### config.mk
export PLATFORM = asap7
export DESIGN_NAME = xmem_bank_router
export DESIGN_NICKNAME = d
export VERILOG_FILES = /design/src/rtl/xmem_param_pkg.sv /design/src/rtl/xmem_bank_route_ch.sv /design/src/rtl/xmem_bank_router.sv
export SDC_FILE = /design/constraint.sdc
export NUM_CORES = 1
export LEC_CHECK = 0
export BUFFER_PORTS_ARGS = -buffer_cell BUFx4_ASAP7_75t_R
export CAP_MARGIN = 40
export CORE_MARGIN = 2
export CORE_UTILIZATION = 50
export CORNER = BC
export DETAILED_ROUTE_END_ITERATION = 10
export HOLD_SLACK_MARGIN = 2.0
export PLACE_DENSITY = 0.69
export SYNTH_ARGS = -nofsm -noshare
export SYNTH_HDL_FRONTEND = slang
export SYNTH_HIERARCHICAL = 1
export SYNTH_MINIMUM_KEEP_SIZE = 0
export SYNTH_SLANG_ARGS = --single-unit
### constraint.sdc
# times in ps, capacitances in fF
create_clock -name clk -period 662 [get_ports clk]
set_clock_uncertainty 15 [all_clocks]
set_input_delay 132.4 -clock clk [delete_from_list [all_inputs] [get_ports clk]]
set_output_delay 132.4 -clock clk [all_outputs]
set_load 2 [all_outputs]
### src/rtl/xmem_param_pkg.sv
// Shared xmem parameters and types for the pipelined bank router.
// Bank counts follow the legacy per-type table; BIW covers the widest bank array.
package xmem_param_pkg;

    localparam int XMEM_AW            = 16;
    localparam int MAX_PARTITION      = 4;
    localparam int LOG2_MAX_PARTITION = $clog2(MAX_PARTITION);

    localparam int MEM_TYPE_SCALAR = 0;
    localparam int MEM_TYPE_ARRAY  = 1;
    localparam int MEM_TYPE_CYCLIC = 2;

    localparam int BANK_NUM [3] = '{4, 8, 8};

    localparam int NB_MAX = (BANK_NUM[MEM_TYPE_SCALAR] > BANK_NUM[MEM_TYPE_ARRAY]) ?
                            ((BANK_NUM[MEM_TYPE_SCALAR] > BANK_NUM[MEM_TYPE_CYCLIC]) ?
                             BANK_NUM[MEM_TYPE_SCALAR] : BANK_NUM[MEM_TYPE_CYCLIC]) :
                            ((BANK_NUM[MEM_TYPE_ARRAY] > BANK_NUM[MEM_TYPE_CYCLIC]) ?
                             BANK_NUM[MEM_TYPE_ARRAY] : BANK_NUM[MEM_TYPE_CYCLIC]);
    localparam int BIW = (NB_MAX > 1) ? $clog2(NB_MAX) : 1;

    typedef enum logic [1:0] {
        MEM_SCALAR = 2'd0,
        MEM_ARRAY  = 2'd1,
        MEM_CYCLIC = 2'd2,
        MEM_NONE   = 2'd3
    } mem_type_e;

    typedef enum logic [2:0] {
        CFG_ARR_START = 3'd0,
        CFG_CYC_START = 3'd1,
        CFG_ARR_SIZE  = 3'd2,
        CFG_CYC_SIZE  = 3'd3,
        CFG_LIMIT     = 3'd4
    } cfg_field_e;

    typedef struct packed {
        mem_type_e            mtype;
        logic [BIW-1:0]       bank;
        logic [XMEM_AW-1:0]   offset;
        logic                 err;
    } xmem_route_rsp_t;

endpackage

### src/rtl/xmem_bank_route_ch.sv
// One request channel: S1 classifies the address against its partition,
// S2 computes bank/offset/error and holds the response until consumed.
module xmem_bank_route_ch #(
    parameter int AW        = xmem_param_pkg::XMEM_AW,
    parameter int NUM_PART  = xmem_param_pkg::MAX_PARTITION,
    parameter int NB_SCALAR = xmem_param_pkg::BANK_NUM[xmem_param_pkg::MEM_TYPE_SCALAR],
    parameter int NB_ARRAY  = xmem_param_pkg::BANK_NUM[xmem_param_pkg::MEM_TYPE_ARRAY],
    parameter int NB_CYCLIC = xmem_param_pkg::BANK_NUM[xmem_param_pkg::MEM_TYPE_CYCLIC],
    parameter int BIW       = xmem_param_pkg::BIW,
    localparam int PW       = $clog2(NUM_PART),
    localparam int SHW      = $clog2(AW)
) (
    input  logic                          clk,
    input  logic                          rstn,
    input  logic [NUM_PART-1:0][AW-1:0]   arr_start,
    input  logic [NUM_PART-1:0][AW-1:0]   cyc_start,
    input  logic [NUM_PART-1:0][AW-1:0]   limit,
    input  logic [NUM_PART-1:0][SHW-1:0]  arr_shift,
    input  logic [NUM_PART-1:0][SHW-1:0]  cyc_shift,
    input  logic [NUM_PART-1:0]           arr_shift_ok,
    input  logic [NUM_PART-1:0]           cyc_shift_ok,
    input  logic                          cfg_hold,
    input  logic                          req_valid,
    output logic                          req_ready,
    input  logic [AW-1:0]                 req_adr,
    input  logic [PW-1:0]                 req_part,
    input  logic                          req_risc,
    output logic                          busy,
    output logic                          rsp_valid,
    input  logic                          rsp_ready,
    output logic [1:0]                    rsp_type,
    output logic [BIW-1:0]                rsp_bank,
    output logic [AW-1:0]                 rsp_offset,
    output logic                          rsp_err
);
    import xmem_param_pkg::*;

    localparam int SBW = $clog2(NB_SCALAR);
    localparam logic [AW-1:0] ONES = '1;

    if ((NB_SCALAR & (NB_SCALAR - 1)) != 0) begin : g_bad_nb_scalar
        $error("NB_SCALAR must be a power of two");
    end
    if (NB_ARRAY > (1 << BIW) || NB_CYCLIC > (1 << BIW) || NB_SCALAR > (1 << BIW)) begin : g_bad_biw
        $error("BIW too narrow for the bank counts");
    end

    // Valid/ready: a transfer happens on a clock edge where valid and ready are both
    // high; a stalled producer keeps valid and payload stable until that edge.
    logic s1_valid, s2_valid, s1_adv, s2_adv, fire;

    mem_type_e      s1_type;
    logic [AW-1:0]  s1_adr, s1_base, s1_limit;
    logic [SHW-1:0] s1_shift;
    logic           s1_ok;

    mem_type_e      s2_type;
    logic [BIW-1:0] s2_bank;
    logic [AW-1:0]  s2_off;
    logic           s2_err;

    mem_type_e      c_type;
    logic [AW-1:0]  c_base;
    logic [SHW-1:0] c_shift;
    logic           c_ok;

    logic [AW-1:0]  diff, bank_full, word, nb, d_off;
    logic [BIW-1:0] d_bank_raw, d_bank;
    logic           lim_err, d_err;

    assign s2_adv    = !s2_valid || rsp_ready;
    assign s1_adv    = s2_adv || !s1_valid;
    assign req_ready = s1_adv && !cfg_hold;
    assign fire      = req_valid && req_ready;
    assign busy      = s1_valid || s2_valid;

    always_comb begin
        c_type  = MEM_CYCLIC;
        c_base  = cyc_start[req_part];
        c_shift = cyc_shift[req_part];
        c_ok    = cyc_shift_ok[req_part];
        if (req_risc) begin
            c_type = MEM_NONE;
        end else if (req_adr < arr_start[req_part]) begin
            c_type = MEM_SCALAR;
        end else if (req_adr < cyc_start[req_part]) begin
            c_type  = MEM_ARRAY;
            c_base  = arr_start[req_part];
            c_shift = arr_shift[req_part];
            c_ok    = arr_shift_ok[req_part];
        end
    end

    // Range check runs on the full-width bank index; truncation to BIW comes after.
    always_comb begin
        diff       = s1_adr - s1_base;
        bank_full  = diff >> s1_shift;
        word       = s1_adr >> 2;
        lim_err    = (s1_limit != '0) && (s1_adr >= s1_limit);
        nb         = AW'(NB_CYCLIC);
        d_bank_raw = '0;
        d_off      = '0;
        d_err      = 1'b0;
        case (s1_type)
            MEM_SCALAR: begin
                d_bank_raw = BIW'(word & AW'(NB_SCALAR - 1));
                d_off      = (word >> SBW) << 2;
                d_err      = lim_err;
            end
            MEM_ARRAY, MEM_CYCLIC: begin
                nb         = (s1_type == MEM_ARRAY) ? AW'(NB_ARRAY) : AW'(NB_CYCLIC);
                d_bank_raw = BIW'(bank_full);
                d_off      = diff & ~(ONES << s1_shift);
                d_err      = !s1_ok || (bank_full >= nb) || lim_err;
            end
            default: ;
        endcase
        d_bank = d_err ? '0 : d_bank_raw;
    end

    always_ff @(posedge clk or negedge rstn) begin
        if (!rstn) begin
            s1_valid <= 1'b0;
            s1_type  <= MEM_SCALAR;
            s1_adr   <= '0;
            s1_base  <= '0;
            s1_limit <= '0;
            s1_shift <= '0;
            s1_ok    <= 1'b0;
            s2_valid <= 1'b0;
            s2_type  <= MEM_SCALAR;
            s2_bank  <= '0;
            s2_off   <= '0;
            s2_err   <= 1'b0;
        end else begin
            if (s1_adv) begin
                s1_valid <= fire;
                if (fire) begin
                    s1_type  <= c_type;
                    s1_adr   <= req_adr;
                    s1_base  <= c_base;
                    s1_limit <= limit[req_part];
                    s1_shift <= c_shift;
                    s1_ok    <= c_ok;
                end
            end
            if (s2_adv) begin
                s2_valid <= s1_valid;
                if (s1_valid) begin
                    s2_type <= s1_type;
                    s2_bank <= d_bank;
                    s2_off  <= d_off;
                    s2_err  <= d_err;
                end
            end
        end
    end

    assign rsp_valid  = s2_valid;
    assign rsp_type   = s2_type;
    assign rsp_bank   = s2_bank;
    assign rsp_offset = s2_off;
    assign rsp_err    = s2_err;

endmodule

### src/rtl/xmem_bank_router.sv
// Multi-channel xmem bank router: shared partition config registers plus one
// two-stage decode pipeline per request channel.
module xmem_bank_router #(
    parameter int NUM_CH    = 2,
    parameter int AW        = xmem_param_pkg::XMEM_AW,
    parameter int NUM_PART  = xmem_param_pkg::MAX_PARTITION,
    parameter int NB_SCALAR = xmem_param_pkg::BANK_NUM[xmem_param_pkg::MEM_TYPE_SCALAR],
    parameter int NB_ARRAY  = xmem_param_pkg::BANK_NUM[xmem_param_pkg::MEM_TYPE_ARRAY],
    parameter int NB_CYCLIC = xmem_param_pkg::BANK_NUM[xmem_param_pkg::MEM_TYPE_CYCLIC],
    parameter int BIW       = xmem_param_pkg::BIW,
    localparam int PW       = $clog2(NUM_PART)
) (
    input  logic                         clk,
    input  logic                         rstn,
    input  logic                         cfg_we,
    input  logic [PW-1:0]                cfg_part,
    input  logic [2:0]                   cfg_field,
    input  logic [AW-1:0]                cfg_data,
    output logic                         cfg_ready,
    input  logic [NUM_CH-1:0]            req_valid,
    output logic [NUM_CH-1:0]            req_ready,
    input  logic [NUM_CH-1:0][AW-1:0]    req_adr,
    input  logic [NUM_CH-1:0][PW-1:0]    req_part,
    input  logic [NUM_CH-1:0]            req_risc,
    output logic [NUM_CH-1:0]            rsp_valid,
    input  logic [NUM_CH-1:0]            rsp_ready,
    output logic [NUM_CH-1:0][1:0]       rsp_type,
    output logic [NUM_CH-1:0][BIW-1:0]   rsp_bank,
    output logic [NUM_CH-1:0][AW-1:0]    rsp_offset,
    output logic [NUM_CH-1:0]            rsp_err
);
    import xmem_param_pkg::*;

    localparam int SHW = $clog2(AW);

    logic [NUM_PART-1:0][AW-1:0]  arr_start, cyc_start, limit;
    logic [NUM_PART-1:0][SHW-1:0] arr_shift, cyc_shift;
    logic [NUM_PART-1:0]          arr_shift_ok, cyc_shift_ok;
    logic [NUM_CH-1:0]            busy;
    logic                         cfg_wr;

    function automatic logic [SHW-1:0] lowest_set(input logic [AW-1:0] v);
        logic [SHW-1:0] idx;
        idx = '0;
        for (int i = AW - 1; i >= 0; i--) begin
            if (v[i]) idx = SHW'(i);
        end
        return idx;
    endfunction

    // Config only lands with every pipeline empty, so no in-flight request ever
    // sees a half-updated partition.
    assign cfg_ready = ~|busy;
    assign cfg_wr    = cfg_we && cfg_ready;

    always_ff @(posedge clk or negedge rstn) begin
        if (!rstn) begin
            arr_start    <= '0;
            cyc_start    <= '0;
            limit        <= '0;
            arr_shift    <= '0;
            cyc_shift    <= '0;
            arr_shift_ok <= '0;
            cyc_shift_ok <= '0;
        end else if (cfg_wr) begin
            case (cfg_field_e'(cfg_field))
                CFG_ARR_START: arr_start[cfg_part] <= cfg_data;
                CFG_CYC_START: cyc_start[cfg_part] <= cfg_data;
                CFG_ARR_SIZE: begin
                    arr_shift[cfg_part]    <= lowest_set(cfg_data);
                    arr_shift_ok[cfg_part] <= |cfg_data;
                end
                CFG_CYC_SIZE: begin
                    cyc_shift[cfg_part]    <= lowest_set(cfg_data);
                    cyc_shift_ok[cfg_part] <= |cfg_data;
                end
                CFG_LIMIT:     limit[cfg_part] <= cfg_data;
                default: ;
            endcase
        end
    end

    for (genvar c = 0; c < NUM_CH; c++) begin : g_ch
        xmem_bank_route_ch #(
            .AW(AW), .NUM_PART(NUM_PART), .NB_SCALAR(NB_SCALAR),
            .NB_ARRAY(NB_ARRAY), .NB_CYCLIC(NB_CYCLIC), .BIW(BIW)
        ) u_ch (
            .clk          (clk),
            .rstn         (rstn),
            .arr_start    (arr_start),
            .cyc_start    (cyc_start),
            .limit        (limit),
            .arr_shift    (arr_shift),
            .cyc_shift    (cyc_shift),
            .arr_shift_ok (arr_shift_ok),
            .cyc_shift_ok (cyc_shift_ok),
            .cfg_hold     (cfg_wr),
            .req_valid    (req_valid[c]),
            .req_ready    (req_ready[c]),
            .req_adr      (req_adr[c]),
            .req_part     (req_part[c]),
            .req_risc     (req_risc[c]),
            .busy         (busy[c]),
            .rsp_valid    (rsp_valid[c]),
            .rsp_ready    (rsp_ready[c]),
            .rsp_type     (rsp_type[c]),
            .rsp_bank     (rsp_bank[c]),
            .rsp_offset   (rsp_offset[c]),
            .rsp_err      (rsp_err[c])
        );
    end

endmodule

==> impl_metrics.py, run 1 <==
metrics = {
    "power": {
        "finalPower_mw": 3.04,
        "leakage_nw": 265,
        "power_frac_comb": 0.434,
        "p_switching_mw": 1.17,
        "intPower_mw": 1.88,
        "pwr-share-clk": 0.235,
        "power_density_mw_per_mm2": 6660,
        "p_seq_frac": 0.331,
        "ir_drop_v": 0.00320,
        "swShare": 0.383,
    },
    "synth": {
        "ys_warn_count": 34,
        "synth_ff_type": "DFFASRHQNx1",
        "synth-seq-cells": 388,
        "synth_area_sq_um": 423,
        "yosysSeqAreaShare": 0.348,
        "synth_cells": 3398,
        "synthTopCellsByCount": "503 x INVx1, 447 x AO21x1, 388 x DFFASRHQNx1, 265 x NAND2x1, 220 x OA211x2",
        "async_flop_share": 1.00,
        "synth_area_per_cell_sq_um": 0.125,
        "yosysTopAreaCell": "DFFASRHQNx1",
        "yosysUniqueCellTypes": 51,
        "yosysTopAreaCellShare": 0.348,
        "synth_area_leaders": "DFFASRHQNx1 35%, AO21x1 9.2%, OA211x2 6.1%",
        "yosysMostFrequentCell": "INVx1",
    },
    "cts": {
        "numCtsBuffers": 23,
        "cts_tree": "built",
        "cts_root_buf": "BUFx8",
        "cts_resized": 0,
        "postCtsSetupRepairBufs": 0,
        "cts_buffer_depth": 3,
        "cts_hold_buf": 0,
        "clkSlewWorstSetupHoldPaths_ps": 13,
        "htree_levels": 1,
        "cts.sinks": 388,
        "insertion_delay_ps": 75,
    },
    "routing": {
        "num_vias": 32300,
        "ant_nets": 0,
        "drt-m2-wl_mm": 3.97,
        "wl_per_cell_microns": 2.78,
        "dr.pass1.iters": 4,
        "m4WireLength_mm": 1.38,
        "route.detailed.drc": 0,
        "route.m3.wl_mm": 5.50,
        "avgViaCountPerCell": 8.05,
        "dr.first_iter.drc_count": 822,
        "wl_mm": 11.2,
    },
    "floorplan": {
        "die_h_microns": 33.1,
        "die-area_sq_mm": 0.00110,
        "io_pins": 115,
        "placementRows": 107,
        "start_util": 0.505,
        "core_area_sq_um": 838,
        "die_w_microns": 33.1,
    },
    "placed_design": {
        "port_buffers": 112,
        "hpwlAfterDp_mm": 8.32,
        "place_congestion": 0.611,
        "pre_cts_ws_ps": 74.6,
    },
    "critical_path": {
        "endpoint_kind": "register",
        "r2r_cells": 12,
        "cp_slowest_cell": "NAND2x1",
        "critPathKind": "in2reg",
        "required_ps": 702,
        "cp_max_fo": 58,
        "slowest_delay_ps": 73,
        "start_kind": "input pin",
        "crit_chain": "BUFx4 > INVx1 > BUFx3 > OA211x2 > AO21x1 > AO222x2 > OA211x2 > OA211x2 > OA211x2 > OAI21x1 > NAND2x1 > NAND2x1 > AND3x1",
        "path_common_cell": "OA211x2",
        "critPathArrivalTime_ps": 571,
    },
    "global_route": {
        "overflow": 0,
        "grt_pass1_wl_mm": 16.4,
        "grt_pass1_vias": 27300,
        "grt_max_degree": 90,
        "grtUsageTotal": 0.117,
    },
    "sta": {
        "hold_violations": 0,
        "setup_viol": 0,
        "min_period_ps": 530,
        "slew_headroom": 0.0620,
        "tightest_slew_ps": 300,
        "setup_tns_ps": 0,
        "setup_ws_ps": 132,
        "slew_violations": 0,
        "clock.fmax_mhz": 1890,
        "rsz0062_at_grt": "false",
        "period_share": 0.801,
    },
    "finish": {
        "layout-drive-gt1-share": 0.271,
        "layout-area-overhead-vs-synth_pct": 7.99,
        "fin_nets": 3796,
        "num_antenna_cells": 0,
    },
    "hold_path": {
        "hold_depth": 1,
        "min_path_type": "reg2reg",
    },
    "run": {
        "max-cap-violations": 0,
    },
    "status": {
        "status": "complete, no violations",
    },
}
==> kinds of logic (layout without fill, tap and decap cells) <==
logic type      after synthesis  count (layout)  share of synthesized area
other cells                   5             390                   0.000517
simple gates               1055            1055                      0.226
xor+xnor                     72              72                     0.0273
fa+ha+maj                    28              28                    0.00903
buf+inv                     735             697                     0.0949
flops                       388             388                      0.348
compound gates             1115            1115                      0.294
==> path summary, 6_finish.rpt <==
kind | endpoint | start | slack (ps)
setup / recovery | g_ch[1].u_ch/s1_shift[3] | req_part[2] | 132
hold / removal | g_ch[1].u_ch/rsp_offset[14] | g_ch[1].u_ch/rsp_offset[14] | 23
setup reg to reg | g_ch[0].u_ch/s1_shift[3] | cyc_start[41] | 239
hold reg to reg | g_ch[1].u_ch/rsp_offset[14] | g_ch[1].u_ch/rsp_offset[14] | 23
max in group asynchronous | g_ch[1].u_ch/rsp_bank[0] | rstn | 413
min in group asynchronous | arr_shift[11] | rstn | 53
==> power by group through the flow <==
stage / Clock (mW) / Combinational [mW] / Sequential (mW)
floorplan: 0 / 1.12 / 0.979
global placement: 0 / 1.30 / 1.02
detailed placement: 0 / 1.31 / 1.02
CTS: 0.717 / 1.32 / 1.00
global route: 0.742 / 1.38 / 1.01
finish: 0.715 / 1.32 / 1.01
==> state kept, by name, summed over array words and instances (netlist names) <==
name and cells:
g_ch.u_ch/s1_limit 32, cyc_shift 16, limit 64, g_ch.u_ch/s1_shift 8, g_ch.u_ch/s1_valid 2, g_ch.u_ch/rsp_bank 6
g_ch.u_ch/rsp_offset 30, g_ch.u_ch/s1_base 32, arr_shift_ok 4, cyc_start 64, g_ch.u_ch/s1_type 4, g_ch.u_ch/s1_adr 32
cyc_shift_ok 4, g_ch.u_ch/rsp_valid 2, arr_shift 16, g_ch.u_ch/s1_ok 2, arr_start 64, g_ch.u_ch/rsp_type 4
g_ch.u_ch/rsp_err 2
==> per-layer routing <==
metal  vias to the layer above  GRT usage  part of all wire
M1                       11800          -                 -
M2                       18200      0.279              0.36
M4                         140     0.0293              0.12
M3                        2226      0.241              0.49
M5                           4     0.0190             0.026
M7                           -          0                 0
M6                           0    0.00211            0.0019
==> worst max-delay path, delay by kind of cell <==
kind	cells	cell delay, ps
compound gates	7	211
buf+inv	3	75
simple gates	3	122
==> layout make-up <==
| cell class | instances | area, sq um |
|---|---|---|
| fill | 4548 | 381 |
| multi-input combinational | 2270 | 236 |
| sequential | 388 | 147 |
| inverter | 505 | 22.1 |
| tie | 390 | 17.1 |
| timing repair buffer | 150 | 16.9 |
| clock buffer | 29 | 8.22 |
| tap | 268 | 7.81 |
| clock inverter | 13 | 1.95 |
==> per-stage QoR <==
| step | hold WS, ps | std cells | util | instance area (sq um) |
|---|---|---|---|---|
| after floorplan | 21.9 | 3783 | - | 440 |
| final | 23.0 | 4013 | 0.546 | 457 |
| after global placement | 22.9 | 3963 | 0.531 | 444 |
| after detailed placement | 23.0 | 3971 | 0.533 | 447 |
| after CTS | 23.2 | 4013 | 0.546 | 457 |
| after global routing | 24.1 | 4013 | 0.546 | 457 |
==> layout by cell type (no fill, tap or decap), drive strengths merged, types with 10 or more instances in the layout <==
cell type,count
AND4,20
OA21,113
DFFASRHQN,388
MAJ,26
XNOR2,38
INV,515
OA211,220
AND2,195
AO221,20
AO21,451
XOR2,34
AND3,81
AO22,22
OR2,142
OAI21,93
AO31,11
TIEHI,388
OR3,77
BUF,179
OR4,32
AOI21,44
AOI211,11
OAI22,16
NOR3,11
AO32,22
NAND2,265
AND5,28
NAND3,10
NOR2,192
AOI221,30
AOI22,28
Power figures use the tool's default switching activity.
==> inputs of run 2 (changes only) <==
==> constraint.sdc (replaced) <==
# times in ps, capacitances in fF
create_clock -name clk -period 520 [get_ports clk]
set_clock_uncertainty 15 [all_clocks]
set_input_delay 104 -clock clk [delete_from_list [all_inputs] [get_ports clk]]
set_output_delay 104 -clock clk [all_outputs]
set_load 2 [all_outputs]
==> impl_metrics.py, run 2 (synthesis gave the netlist of run 1 again) <==
metrics = {
    "cts": {
        "insertion_delay_ps": 78,
        "clkSlewWorstSetupHoldPaths_ps": 16,
        "cts_tree": "built",
        "numCtsBuffers": 23,
        "cts_buffer_depth": 3,
        "cts_resized": 0,
        "htree_levels": 1,
        "cts.sinks": 388,
        "cts_hold_buf": 0,
        "postCtsSetupRepairBufs": 0,
        "cts_root_buf": "BUFx8",
    },
    "hold_path": {
        "min_path_type": "in2async",
    },
    "global_route": {
        "grt_pass1_vias": 27300,
        "grt_max_degree": 80,
        "overflow": 0,
        "grtUsageTotal": 0.116,
        "grt_pass1_wl_mm": 16.3,
    },
    "finish": {
        "num_antenna_cells": 0,
        "layout-area-overhead-vs-synth_pct": 8.08,
        "multi_input_area_sq_um": 236,
        "seqCellArea_sq_um": 147,
        "design_area_sq_um": 457,
        "layout_commonest_cell": "INVx1",
        "layout-drive-gt1-share": 0.274,
        "largestRegisters": "arr_start (64), cyc_start (64), limit (64)",
        "layout_common_cells": "503 x INVx1, 447 x AO21x1, 388 x DFFASRHQNx1, 388 x TIEHIx1, 263 x NAND2x1",
        "fill_cells": 4620,
        "instances_no_fill": 4027,
        "post-route-util": 0.546,
        "fin_nets": 3810,
    },
    "floorplan": {
        "io_pins": 115,
        "placementRows": 107,
        "core_area_sq_um": 838,
        "die_w_microns": 33.1,
        "die_h_microns": 33.1,
        "start_util": 0.505,
        "die-area_sq_mm": 0.00110,
    },
    "placed_design": {
        "place_area_sq_um": 447,
        "pre_cts_ws_ps": 56.1,
        "place_congestion": 0.618,
        "hpwlAfterDp_mm": 8.28,
        "place_inst": 3985,
        "port_buffers": 112,
    },
    "power": {
        "ir_drop_v": 0.00338,
        "leakage_nw": 266,
        "finalPower_mw": 3.87,
        "power_density_mw_per_mm2": 8470,
    },
    "critical_path": {
        "slowest_delay_ps": 48,
        "cp_slowest_cell": "OA211x2",
        "r2r_end": "g_ch[0].u_ch/rsp_bank[2]",
        "cp.buffers_inverters": 4,
        "r2r_cells": 13,
        "worst_r2r_startpoint": "g_ch[0].u_ch/s1_base[0]",
        "crit_chain": "BUFx4 > INVx1 > BUFx6f > OA211x2 > AO21x1 > AO222x2 > OA211x2 > OA211x2 > OA211x2 > OAI21x1 > BUFx3 > AND5x1 > AO21x1 > AOI221x1",
        "path_common_cell": "OA211x2",
        "cp_top_family": "compound AO/OA/AOI/OAI gates",
        "cp_max_fo": 58,
        "start_kind": "input pin",
        "critPathKind": "in2reg",
        "endpoint_kind": "register",
        "critPathArrivalTime_ps": 456,
        "required_ps": 562,
        "r2r_setup_slack_ps": 130,
    },
    "routing": {
        "dr.pass1.iters": 7,
        "ant_nets": 0,
        "wl_per_cell_microns": 2.76,
        "num_vias": 32400,
        "dr.first_iter.drc_count": 777,
        "m4WireLength_mm": 1.38,
        "drt-m2-wl_mm": 3.93,
        "wl_mm": 11.1,
        "route.detailed.drc": 0,
        "avgViaCountPerCell": 8.03,
        "route.m3.wl_mm": 5.48,
    },
    "status": {
        "status": "complete, no violations",
    },
    "sta": {
        "hold_violations": 0,
        "period_share": 0.797,
        "slew_headroom": 0.199,
        "hold_slack_ps": 19.4,
        "slew_violations": 0,
        "setup_viol": 0,
        "setup_tns_ps": 0,
        "tightest_slew_ps": 256,
        "setup_ws_ps": 106,
        "rsz0062_at_grt": "false",
        "min_period_ps": 414,
        "clock.fmax_mhz": 2410,
    },
    "run": {
        "max-cap-violations": 0,
    },
}
## run 2: cell types whose count changed in the layout (fill, tap and decap cells not counted), sizes merged
cell / delta
INV: -4
BUF: +20
CKINVDC: -2
## run 2: cell type report
type / instances / share of cell area
clock inverters: 7 / 0.00207
repair buffers: 164 / 0.0384
multi-input cells: 2270 / 0.516
clock buffers: 35 / 0.0195
well taps: 268 / 0.0171
inverters: 505 / 0.0484
tie cells: 390 / 0.0373
flip-flops and latches: 388 / 0.322
## run 2: worst max-delay path by stage
stage,from,end,slack [ps],cells after the start
2_1_floorplan,req_part[1],g_ch[0].u_ch/s1_base[1],115,15
3_3_place_gp,req_part[2],g_ch[1].u_ch/s1_base[10],57,14
3_5_place_dp,req_part[2],g_ch[1].u_ch/s1_base[12],56,14
4_1_cts,g_ch[1].u_ch/rsp_valid,req_ready[1],111,6
5_1_grt,g_ch[1].u_ch/rsp_valid,req_ready[1],107,6
6_report,req_part[2],g_ch[1].u_ch/s1_base[12],106,14
## run 2: power breakdown
group          switching (mW)  total (mW)  leakage [nW]  internal (mW)
clock                   0.424       0.914          9.34          0.490
combinational           0.877        1.68           209          0.804
sequential              0.162        1.28          47.0           1.12
## run 2: metal layers
layer | up-vias | share of wire | global-route usage
M2 | 18200 | 0.35 | 0.273
M6 | 0 | 0 | 0
M7 | - | 0 | 0
M5 | 0 | 0.029 | 0.0208
M4 | 189 | 0.12 | 0.0316
M1 | 11800 | - | -
M3 | 2170 | 0.49 | 0.240
